$ cat config.mk
export PLATFORM = asap7
export DESIGN_NAME = i2s_rx_param
export DESIGN_NICKNAME = d
export VERILOG_FILES = /design/src/rtl/i2s_rx_param.sv
export SDC_FILE = /design/constraint.sdc
export NUM_CORES = 1
export LEC_CHECK = 0
export BUFFER_PORTS_ARGS = -buffer_cell BUFx2_ASAP7_75t_R
export CORE_ASPECT_RATIO = 0.6
export CORE_MARGIN = 1
export CORE_UTILIZATION = 55
export CORNER = BC
export DETAILED_ROUTE_END_ITERATION = 8
export PLACE_DENSITY = 0.78
export SYNTH_ARGS = -nofsm -noshare
export SYNTH_HDL_FRONTEND = slang
export SYNTH_SLANG_ARGS = --single-unit
$ cat constraint.sdc
# times in ps, capacitances in fF
create_clock -name sck -period 375 [get_ports sck]
set_input_delay 18.75 -clock sck [delete_from_list [all_inputs] [get_ports sck]]
set_output_delay 18.75 -clock sck [all_outputs]
set_load 1 [all_outputs]
$ cat src/rtl/i2s_rx_param.sv
// I2S / left-justified serial audio receiver. It assembles DATA_W-bit words per channel,
// strobes a valid with parity, and flags truncated words.
module i2s_rx_param #(
    parameter int DATA_W  = 16,
    parameter int MODE_LJ = 0
) (
    input  logic              sck,
    input  logic              rst,
    input  logic              sd,
    input  logic              ws,
    output logic              sd_out,
    output logic              wsd,
    output logic              wsp,
    output logic [DATA_W-1:0] left_data,
    output logic [DATA_W-1:0] right_data,
    output logic              left_valid,
    output logic              right_valid,
    output logic              left_par,
    output logic              right_par,
    output logic              short_err
);

    localparam int              CW       = $clog2(DATA_W + 1);
    localparam logic [CW-1:0]   CNT_FULL = CW'(DATA_W);
    localparam logic [CW-1:0]   CNT_LAST = CW'(DATA_W - 1);

    logic              wsdd;
    logic [DATA_W-1:0] shreg;
    logic [CW-1:0]     count;
    logic              chan;
    logic              start;
    logic              start_ch;
    logic [DATA_W-1:0] word;

    assign wsp  = wsd ^ wsdd;
    assign word = {shreg[DATA_W-2:0], sd};

    always_comb begin
        start    = 1'b0;
        start_ch = 1'b0;
        if (MODE_LJ != 0) begin
            start    = ws ^ wsd;
            start_ch = ws;
        end else begin
            start    = wsp;
            start_ch = wsd;
        end
    end

    // count == CNT_FULL doubles as the idle/saturated state between words
    always_ff @(posedge sck or posedge rst) begin
        if (rst) begin
            sd_out      <= 1'b0;
            wsd         <= 1'b0;
            wsdd        <= 1'b0;
            shreg       <= '0;
            count       <= CNT_FULL;
            chan        <= 1'b0;
            left_data   <= '0;
            right_data  <= '0;
            left_valid  <= 1'b0;
            right_valid <= 1'b0;
            left_par    <= 1'b0;
            right_par   <= 1'b0;
            short_err   <= 1'b0;
        end else begin
            sd_out      <= sd;
            wsd         <= ws;
            wsdd        <= wsd;
            left_valid  <= 1'b0;
            right_valid <= 1'b0;
            if (start) begin
                shreg <= {{(DATA_W-1){1'b0}}, sd};
                count <= CW'(1);
                chan  <= start_ch;
                if (count < CNT_FULL) begin
                    short_err <= 1'b1;
                end
            end else if (count < CNT_FULL) begin
                shreg <= word;
                count <= count + CW'(1);
                if (count == CNT_LAST) begin
                    if (chan) begin
                        right_data  <= word;
                        right_par   <= ^word;
                        right_valid <= 1'b1;
                    end else begin
                        left_data  <= word;
                        left_par   <= ^word;
                        left_valid <= 1'b1;
                    end
                end
            end
        end
    end

endmodule
---- Word-level counts from Yosys, hierarchy flattened ----
Index checks and enable logic that the tools add are counted.
storage, ports and cells
  memory bits (read-only) ................. 0
  memories kept ........................... 0
  bits of input ports ..................... 4
  word-level logic and storage cells ...... 36
  output and inout port bits .............. 40
  bits in latches ......................... 0
  register bits ........................... 61
  bits in writable memories ............... 0
cells by class
  bitwise gates (word level) .............. 3
  eq/ne operators ......................... 1
  shifts and indexed selects .............. 0
  div/mod/pow operators ................... 0
  mux-type cells .......................... 12
  reductions and logical operators ........ 5
  order comparisons ....................... 1
  multiply operators ...................... 0
  add/sub/neg operators ................... 1
operators with widths
  operator                                                               count
  15-bit two-way mux                                                     2
  16-bit parity                                                          1
  5-bit two-way mux                                                      2
  1-bit two-way mux                                                      8
  4-bit AND reduction                                                    2
  5-bit by 1-bit adder with 5-bit output, second input constant          1
  5-bit by 4-bit equality test with 1-bit output, second input constant  1
  5-bit less-than comparator, second input constant                      1
  1-bit inverter                                                         2
  2-bit AND reduction                                                    1
  2-bit nonzero test                                                     1
  1-bit XOR                                                              1

---- Logic depth before layout (Yosys ltp) ----
Gate-level depths: netlist of run 1.
  depth in word-level cells ............... 4
  depth in mapped cells ................... 9
  gate-level depth less buffers ........... 7

---- Least setup slack after synthesis of run 1 ----
OpenSTA, ideal clock, no wires.
  path type ............................... register to register
  start ................................... register wsdd
  end ..................................... register left_data[1]
  slack ................................... 177.4 ps
  stages on the path, launching flop included .. 10
  buffers on the path ..................... 2
  arrival ................................. 182.9 ps
  setup time .............................. 14.7 ps
  cell sequence ........................... DFFASRHQNx1 XNOR2x2 INVx5 OR3x1 BUFx6f OR2x6 INVx8 BUFx12f NAND2x1 OA21x2
between the ends
  cells in the longest elaborated chain, start to end .. 3
ends and longest elaborated chain
  item                                  RTL line  RTL
  start: declaration                    27        logic wsdd;
  start signal: assignment              69        wsdd <= wsd;
  1-bit XOR                             35        assign wsp = wsd ^ wsdd;
  via wsp                               13        output logic wsp,
  1-bit inverter (no source line)       -
  4-bit AND reduction (no source line)  -
  end signal: assignment                88        left_data <= word;
  end: declaration                      14        output logic [DATA_W-1:0] left_data,
The timed path passes the listed nets, and every way through them passes these cells.
A chain may end at the register's enable or synchronous reset.

---- Worst setup path in the final report of run 1 ----
  start ................................... register wsdd
  end ..................................... register right_data[14]
between the ends
  cells in the longest elaborated chain, start to end .. 3
ends and longest elaborated chain
  item                                  RTL line  RTL
  1-bit XOR                             35
  1-bit inverter (no source line)       -
  4-bit AND reduction (no source line)  -
  end signal: assignment                84        right_data <= word;
  end: declaration                      15        output logic [DATA_W-1:0] right_data,
Every way passes these cells.

==> flow_metrics.tcl, run 1 <==
set metrics [dict create \
    status "finished clean" \
    startpoint_type "register" \
    synth.area.top_cells "DFFASRHQNx1 56%, OA21x2 7.9%, NAND2x1 6.5%" \
    hold_start "sd" \
    io_pins 44 \
    reg2reg_from "wsdd$_DFF_PP0_" \
    yosysTopAreaCellShare_pct 55.69 \
    cts_setup_buffers 0 \
    combPwrFrac_pct 15.0 \
    dp_hpwl_um 493.4 \
    route.m4.wl_um 87 \
    ys_warn_count 1 \
    post-route-util_pct 68.36 \
    worstPathMaxFanout 24 \
    drive_gt1_share_pct 37.67 \
    rsz0062_at_grt "false" \
    place_area_um2 47.14 \
    min_path_cells 4 \
    htree_levels 3 \
    fmax_mhz 3974 \
    setup_viol 0 \
    p_sw_mw 0.1366 \
    slew_violations 0 \
    rows 24 \
    worstRegToRegCells 6 \
    synth_cells 267 \
    arrival_ps 283 \
    p_clk_share_pct 46.9 \
    cts_resized 0 \
    critPathKind "register to register" \
    synth_seq_area_share_pct 55.69 \
    tightest_slew_ps 99.07 \
    wl_m2_um 281 \
    diodes 0 \
    ctsHoldBuffers 6 \
    max_cap_violations 0 \
    critPathSlowestCell "DFFASRHQNx1" \
    yosysMostFrequentCell "DFFASRHQNx1" \
    ys_types 26 \
    port_buffers 43 \
    grt_max_degree 33 \
    ctsLongestPathBuffers 2 \
    finalClockSkew_ps 2.886 \
    power_frac_seq_pct 38.1 \
    crit_path_max_incr_delay_ps 46 \
    crit_required_ps 407 \
    vias 2611 \
    ff2ff_setup_slack_ps 123 \
    max_slew_margin_pct 69.04 \
    initial_core_util_pct 57.33 \
    tns_ps 0 \
    yosys-top-cells-count "61 x DFFASRHQNx1, 51 x INVx1, 32 x OA21x2" \
    hold_viol 0 \
    firstDrtPassIters 3 \
    synth_area_um2 41.52 \
    powerDensity_nw_per_um2 9080 \
    p_int_mw 0.3129 \
    synth-seq-cells 61 \
    period_share_pct 67.10 \
    async_flop_share_pct 100.0 \
    cts_inserted_buffers 9 \
    first_iter_violations 48 \
    antenna_left 0 \
    cts_tree "built" \
    avgSynthCellArea_um2 0.1555 \
    grt_usage_pct 7.623 \
    synth_largest_area_cell "DFFASRHQNx1" \
    switching_share_pct 30.38 \
    finalPower_mw 0.4496 \
    dieArea_um2 115.4 \
    clk_latency_ps 46 \
    drc 0 \
    design_area_um2 49.51 \
    crit_path_end_kind "register" \
    wl_per_cell_um 1.616 \
    wl_m3_um 300 \
    cts.sinks 61 \
    p_leak_nw 25.92 \
    drt-total-wl_um 687 \
    place.gp.congestion 0.5247 \
    synthFlopType "DFFASRHQNx1" \
    coreArea_um2 72.43 \
    die_w_um 13.22 \
    avgViaCountPerCell 6.144 \
    hold_class "input port to register" \
    grt-ovfl-total 0 \
    grt_pass1_wl_mm 1.098 \
    ir_drop_uv 4118 \
    grt_pass1_vias 2251 \
    nets 376 \
    die_y_um 8.730 \
    syn2layout_area_growth_pct 19.24 \
    fin_crit_ps 251.6 \
    rr_endpoint "right_data[14]$_DFFE_PP0P_" \
    root_buffer "BUFx4" \
    hold_path_end "shreg[0]$_DFFE_PP0P_" \
    worstPathCellList "XNOR2x2 > INVx5 > OR3x1 > OR2x2 > INVx2 > OA21x2" \
    clkSlewWorstSetupHoldPaths_ps 16 \
]
## through the flow
step                cells  hold WS (ps)  worst slack, ps
finish                425         1.866            123.4
global placement      403         19.88            133.5
global route          425         2.802            115.5
floorplan             327         8.778            177.5
CTS                   425         1.386            124.9
detailed placement    403         19.88            129.5
## power by group through the flow
stage                     sequential (mW)  combinational [mW]  clock, mW
after floorplan                     0.174              0.0537          0
after global placement              0.175              0.0657          0
after detailed placement            0.176              0.0661          0
after CTS                           0.171              0.0677      0.212
after global routing                0.172              0.0712      0.219
final                               0.171              0.0675      0.211
## registers in the layout, indices dropped and copies added, names as in the netlist
signal	count
short_err	1
count	5
wsdd	1
shreg	15
right_valid	1
wsd	1
right_par	1
left_data	16
right_data	16
sd_out	1
left_par	1
left_valid	1
chan	1
## final cells by class
cell class | count | area, um^2
clock buffers | 12 | 1.618
clock inverters | 4 | 0.3208
fillers | 382 | 22.92
inverters | 54 | 2.552
multi-input cells | 133 | 14.00
flip-flops and latches | 61 | 23.12
well taps | 48 | 1.400
tie cells | 61 | 2.668
repair buffers | 52 | 3.835
## routing by layer
metal	up-vias	global-route usage (%)	part of all wire, %
M1	975	-	-
M2	1439	18.91	41
M3	172	13.22	44
M4	25	3.707	13
M5	0	1.910	2.3
M6	0	0	0
M7	-	0	0
## cells in the final DEF, fill, tap and decap left out
cell type	instances
AND2x2	2
AND3x1	3
AO21x1	2
AO21x2	1
AOI21x1	1
BUFx12	3
BUFx2	49
BUFx3	3
BUFx4	9
DFFASRHQNx1	61
INVx1	50
INVx2	2
INVx3	2
INVx4	2
INVx5	1
INVx8	1
MAJx2	1
NAND2x1	31
OA211x2	14
OA21x2	32
OAI21x1	2
OR2x2	2
OR2x6	1
OR3x1	23
OR4x1	1
TIEHIx1	61
XNOR2x2	14
XOR2x2	3
## kinds of logic after synthesis
kind of cell	count (synthesis)	synth area share, %
DFF	61	55.69
buffers and inverters	72	10.50
other	1	0.1053
AOI/OAI and AO/OA	52	13.31
xor gates and xnor gates	17	6.566
adders and majority gates	1	0.3160
and+or+nand+nor	63	13.52
## worst max-delay path, delay by kind of cell, from the launching register on
kind | cells | cell delay [ps]
AO/OA/AOI/OAI | 1 | 26
XOR/XNOR | 1 | 41
buffers and inverters | 2 | 44
flip-flops | 1 | 46
AND/OR/NAND/NOR | 2 | 70
## worst max path at each step
stage	startpoint	to	slack [ps]
finish	wsdd$_DFF_PP0_	right_data[14]$_DFFE_PP0P_	123
global route	wsdd$_DFF_PP0_	right_data[2]$_DFFE_PP0P_	116
CTS	wsdd$_DFF_PP0_	right_data[14]$_DFFE_PP0P_	125
detailed placement	wsdd$_DFF_PP0_	right_data[14]$_DFFE_PP0P_	129
global placement	wsd$_DFF_PP0_	right_data[14]$_DFFE_PP0P_	133
floorplan	wsdd$_DFF_PP0_	left_data[1]$_DFFE_PP0P_	177
(Power assumes the default switching activity.)
==> run 2, diff against run 1 <==
Clock period 375 ps to 233 ps, I/O delays scaled along.
==> flow_metrics.tcl, run 2 (synthesized netlist as in run 1, its figures left out) <==
set metrics [dict create \
    tightest_slew_ps 111.9 \
    combPwrFrac_pct 15.2 \
    clkSlewWorstSetupHoldPaths_ps 16 \
    status "finished clean" \
    arrival_ps 234 \
    grt-ovfl-total 0 \
    post-route-util_pct 69.46 \
    critPathKind "register to register" \
    fin_crit_ps 201.9 \
    first_iter_violations 55 \
    regArea_um2 23.12 \
    nFillCells 375 \
    drc 0 \
    wl_per_cell_um 1.716 \
    fmax_mhz 4953 \
    grt_usage_pct 8.366 \
    place_area_um2 47.66 \
    tns_ps 0 \
    io_pins 44 \
    ctsHoldBuffers 8 \
    ctsLongestPathBuffers 2 \
    grt_pass1_vias 2405 \
    syn2layout_area_growth_pct 21.17 \
    diodes 0 \
    root_buffer "BUFx4" \
    setup_viol 0 \
    p_sw_mw 0.2224 \
    port_buffers 43 \
    dieArea_um2 115.4 \
    clk_latency_ps 46 \
    cts_setup_buffers 0 \
    design_area_um2 50.32 \
    die_y_um 8.730 \
    grt_pass1_wl_mm 1.204 \
    max_slew_margin_pct 65.02 \
    vias 2697 \
    place.gp.congestion 0.5486 \
    worstPathMaxFanout 24 \
    slew_violations 0 \
    die_w_um 13.22 \
    hold_viol 0 \
    startpoint_type "register" \
    p_int_mw 0.5248 \
    cts_inserted_buffers 9 \
    period_share_pct 86.65 \
    dp_hpwl_um 532.9 \
    cts_resized 0 \
    avgViaCountPerCell 6.229 \
    coreArea_um2 72.43 \
    crit_required_ps 265 \
    top_regs "left_data (16), right_data (16), shreg (15)" \
    finalClockSkew_ps 2.869 \
    hold_class "input port to async pin" \
    nets 384 \
    max_cap_violations 0 \
    p_clk_share_pct 47.9 \
    antenna_left 0 \
    rsz0062_at_grt "false" \
    drt-total-wl_um 743 \
    power_frac_seq_pct 36.9 \
    switching_share_pct 29.76 \
    cts_tree "built" \
    drive_gt1_share_pct 38.96 \
    p_leak_nw 26.75 \
    cts.sinks 61 \
    ir_drop_uv 6136 \
    initial_core_util_pct 57.33 \
    htree_levels 3 \
    multi_input_area_um2 14.00 \
    firstDrtPassIters 3 \
    final_cell_mix "61 x DFFASRHQNx1, 61 x TIEHIx1, 51 x BUFx2" \
    powerDensity_nw_per_um2 14850 \
    grt_max_degree 36 \
    rows 24 \
    crit_path_end_kind "register" \
]
==> run 2: cell count changes in the layout (fill, tap and decap cells not counted) <==
cell	delta
INVx3	-1
INVx5	+2
BUFx8	+1
BUFx3	+6
INVx4	-2
BUFx2	+2
==> run 2: power by group through the flow <==
stage,Clock (mW),Combinational [mW],Sequential [mW]
floorplan,0,0.0863,0.280
global placement,0,0.109,0.282
detailed placement,0,0.110,0.282
CTS,0.361,0.114,0.276
global route,0.371,0.120,0.276
finish,0.358,0.114,0.275
==> run 2: area by class of cell <==
type | instances | area share (%)
repair buffers | 60 | 8.954
multi-input cells | 133 | 27.82
flip-flops and latches | 61 | 45.96
tie cells | 61 | 5.303
well taps | 48 | 2.782
clock inverters | 3 | 0.5506
inverters | 54 | 5.071
clock buffers | 13 | 3.564
==> run 2: path summary, 6_finish.rpt <==
kind | startpoint | endpoint | slack, ps | cells past startpoint
min in group sck | sd | left_data[0]$_DFFE_PP0P_ | 10 | 4
max in group asynchronous | rst | chan$_DFFE_PP0P_ | 165 | 4
worst max-delay path | wsdd$_DFF_PP0_ | right_data[14]$_DFFE_PP0P_ | 31 | 6
worst min-delay path | rst | left_valid$_DFF_PP0_ | 0.2 | 3
worst max register to register | wsdd$_DFF_PP0_ | right_data[14]$_DFFE_PP0P_ | 31 | 6
worst min register to register | wsd$_DFF_PP0_ | wsdd$_DFF_PP0_ | 43 | 1
==> run 2: worst max-delay path, stage by stage, from the launching register on <==
cell,delay (ps)
DFFASRHQNx1,46
XNOR2x2,28
INVx5,9
OR3x1,23
OR2x2,19
INVx2,30
OA21x2,26
==> run 2: stage by stage <==
step | hold WS, ps | total power, mW | cells | setup slack, ps
finish | 0.1849 | 0.7473 | 433 | 31.10
global route | 3.076 | 0.7679 | 433 | 24.01
CTS | 1.337 | 0.7507 | 433 | 32.55
detailed placement | 12.80 | 0.3927 | 409 | 35.83
global placement | 12.76 | 0.3911 | 409 | 37.41
floorplan | 1.678 | 0.3667 | 327 | 35.45
==> run 2: layer usage <==
metal	track usage (%)	wire length [um]
M2	19.99	281
M3	15.10	340
M4	3.946	103
M5	2.314	17
M6	0	0
M7	0	0
==> run 3, diff against run 2 <==
Settings changed: PLACE_DENSITY 0.78 to 0.74.
==> flow_metrics.tcl, run 3 (synthesized netlist as in run 1, its figures left out) <==
set metrics [dict create \
    vias 2689 \
    fmax_mhz 4932 \
    arrival_ps 234 \
    cts_resized 0 \
    crit_path_max_incr_delay_ps 45 \
    port_buffers 43 \
    critPathSlowestCell "DFFASRHQNx1" \
    crit_required_ps 264 \
    clk_latency_ps 45 \
    ff2ff_setup_slack_ps 30 \
    htree_levels 3 \
    rows 24 \
    hold_class "input port to async pin" \
    diodes 0 \
    final_cell_mix "61 x DFFASRHQNx1, 61 x TIEHIx1, 55 x BUFx2" \
    regArea_um2 23.12 \
    cts_inserted_buffers 9 \
    grt_usage_pct 8.612 \
    setup_slack_ps 30.23 \
    ir_drop_uv 5753 \
    firstDrtPassIters 3 \
    tns_ps 0 \
    root_buffer "BUFx4" \
    grt-ovfl-total 0 \
    drive_gt1_share_pct 38.96 \
    grt_max_degree 34 \
    clkSlewWorstSetupHoldPaths_ps 14 \
    dp_hpwl_um 536.6 \
    setup_viol 0 \
    avgViaCountPerCell 6.210 \
    placed_cells 409 \
    io_pins 44 \
    powerDensity_nw_per_um2 14080 \
    nets 385 \
    hold_viol 0 \
    dp_slack_ps 35.47 \
    slew_violations 0 \
    top_regs "left_data (16), right_data (16), shreg (15)" \
    startpoint_type "register" \
    wl_per_cell_um 1.746 \
    rr_endpoint "right_data[14]$_DFFE_PP0P_" \
    critPathKind "register to register" \
    status "finished clean" \
    rsz0062_at_grt "false" \
    finalClockSkew_ps 2.207 \
    cts.sinks 61 \
    syn2layout_area_growth_pct 20.79 \
    worstPathCellList "XNOR2x2 > INVx5 > OR3x1 > OR2x2 > INVx2 > OA21x2" \
    tightest_slew_ps 109.1 \
    nFillCells 393 \
    ctsLongestPathBuffers 2 \
    reg2reg_from "wsd$_DFF_PP0_" \
    period_share_pct 87.02 \
    initial_core_util_pct 57.33 \
    max_cap_violations 0 \
    final_cells 433 \
    p_leak_nw 26.64 \
    grt_pass1_vias 2506 \
    wl_m3_um 336 \
    dieArea_um2 115.4 \
    max_slew_margin_pct 65.91 \
    grt_pass1_wl_mm 1.234 \
    coreArea_um2 72.43 \
    die_y_um 8.730 \
    multi_input_area_um2 14.00 \
    worstRegToRegCells 6 \
    cts_tree "built" \
    route.m4.wl_um 102 \
    antenna_left 0 \
    fin_crit_ps 202.8 \
    first_iter_violations 108 \
    place.gp.congestion 0.5490 \
    wl_m2_um 301 \
    drt-total-wl_um 756 \
    die_w_um 13.22 \
    crit_path_end_kind "register" \
    worstPathMaxFanout 24 \
    drc 0 \
]
-- run 3: cell count changes in the layout (fill, tap and decap cells not counted) --
cell / previous run / this run
BUFx12: 3 / 2
BUFx2: 51 / 55
BUFx3: 9 / 8
BUFx6f: 0 / 1
INVx3: 1 / 0
INVx5: 3 / 1
-- run 3: worst max-delay path by stage --
| stage | startpoint | to | slack (ps) | cells past startpoint |
|---|---|---|---|---|
| floorplan | wsdd$_DFF_PP0_ | left_data[1]$_DFFE_PP0P_ | 35 | 9 |
| global placement | wsd$_DFF_PP0_ | right_data[1]$_DFFE_PP0P_ | 38 | 6 |
| detailed placement | wsd$_DFF_PP0_ | right_data[6]$_DFFE_PP0P_ | 35 | 6 |
| CTS | wsd$_DFF_PP0_ | right_data[4]$_DFFE_PP0P_ | 32 | 6 |
| global route | wsdd$_DFF_PP0_ | right_data[14]$_DFFE_PP0P_ | 23 | 6 |
| finish | wsd$_DFF_PP0_ | right_data[14]$_DFFE_PP0P_ | 30 | 6 |
-- run 3: critical path, delay by kind of cell (launching register included) --
kind / cells / cell delay [ps]
xor gates and xnor gates: 1 / 29
and+or+nand+nor: 2 / 43
AOI/OAI and AO/OA: 1 / 26
DFF: 1 / 45
buffers and inverters: 2 / 38
-- run 3: cell type report --
type	instances	area share (%)
Sequential cell	61	46.10
Multi-Input combinational cell	133	27.91
Timing Repair Buffer	61	9.244
Tie cell	61	5.320
Inverter	54	5.087
Clock buffer	15	3.547
Tap cell	48	2.791
-- run 3: per-layer routing --
layer | vias up | part of all wire, % | track usage, %
M3 | 185 | 44 | 14.80
M2 | 1487 | 40 | 21.55
M4 | 25 | 13 | 4.048
M1 | 992 | - | -
M6 | 0 | 0 | 0
M5 | 0 | 2.0 | 2.278
M7 | - | 0 | 0
-- run 3: what timing repair did --
item / CTS / global route
setup buffers: 0 / 0
endpoints found under the hold margin: 31 / 0
hold buffers: 9 / 0
-- run 3: stage by stage --
step                      hold WS [ps]  instance area, um^2  util (%)  power (mW)
after floorplan                  1.678                44.15         -      0.3667
after global placement           12.75                47.72     65.88      0.3913
after detailed placement         12.86                47.72     65.88      0.3927
after CTS                        8.990                50.16     69.24      0.7085
after global routing             8.575                50.16     69.24      0.7283
final                            6.591                50.16     69.24      0.7064
-- run 3: power breakdown --
group | internal [mW] | switching (mW)
Clock | 0.185 | 0.132
Sequential | 0.264 | 0.0115
Combinational | 0.0551 | 0.0588
Total | 0.504 | 0.202
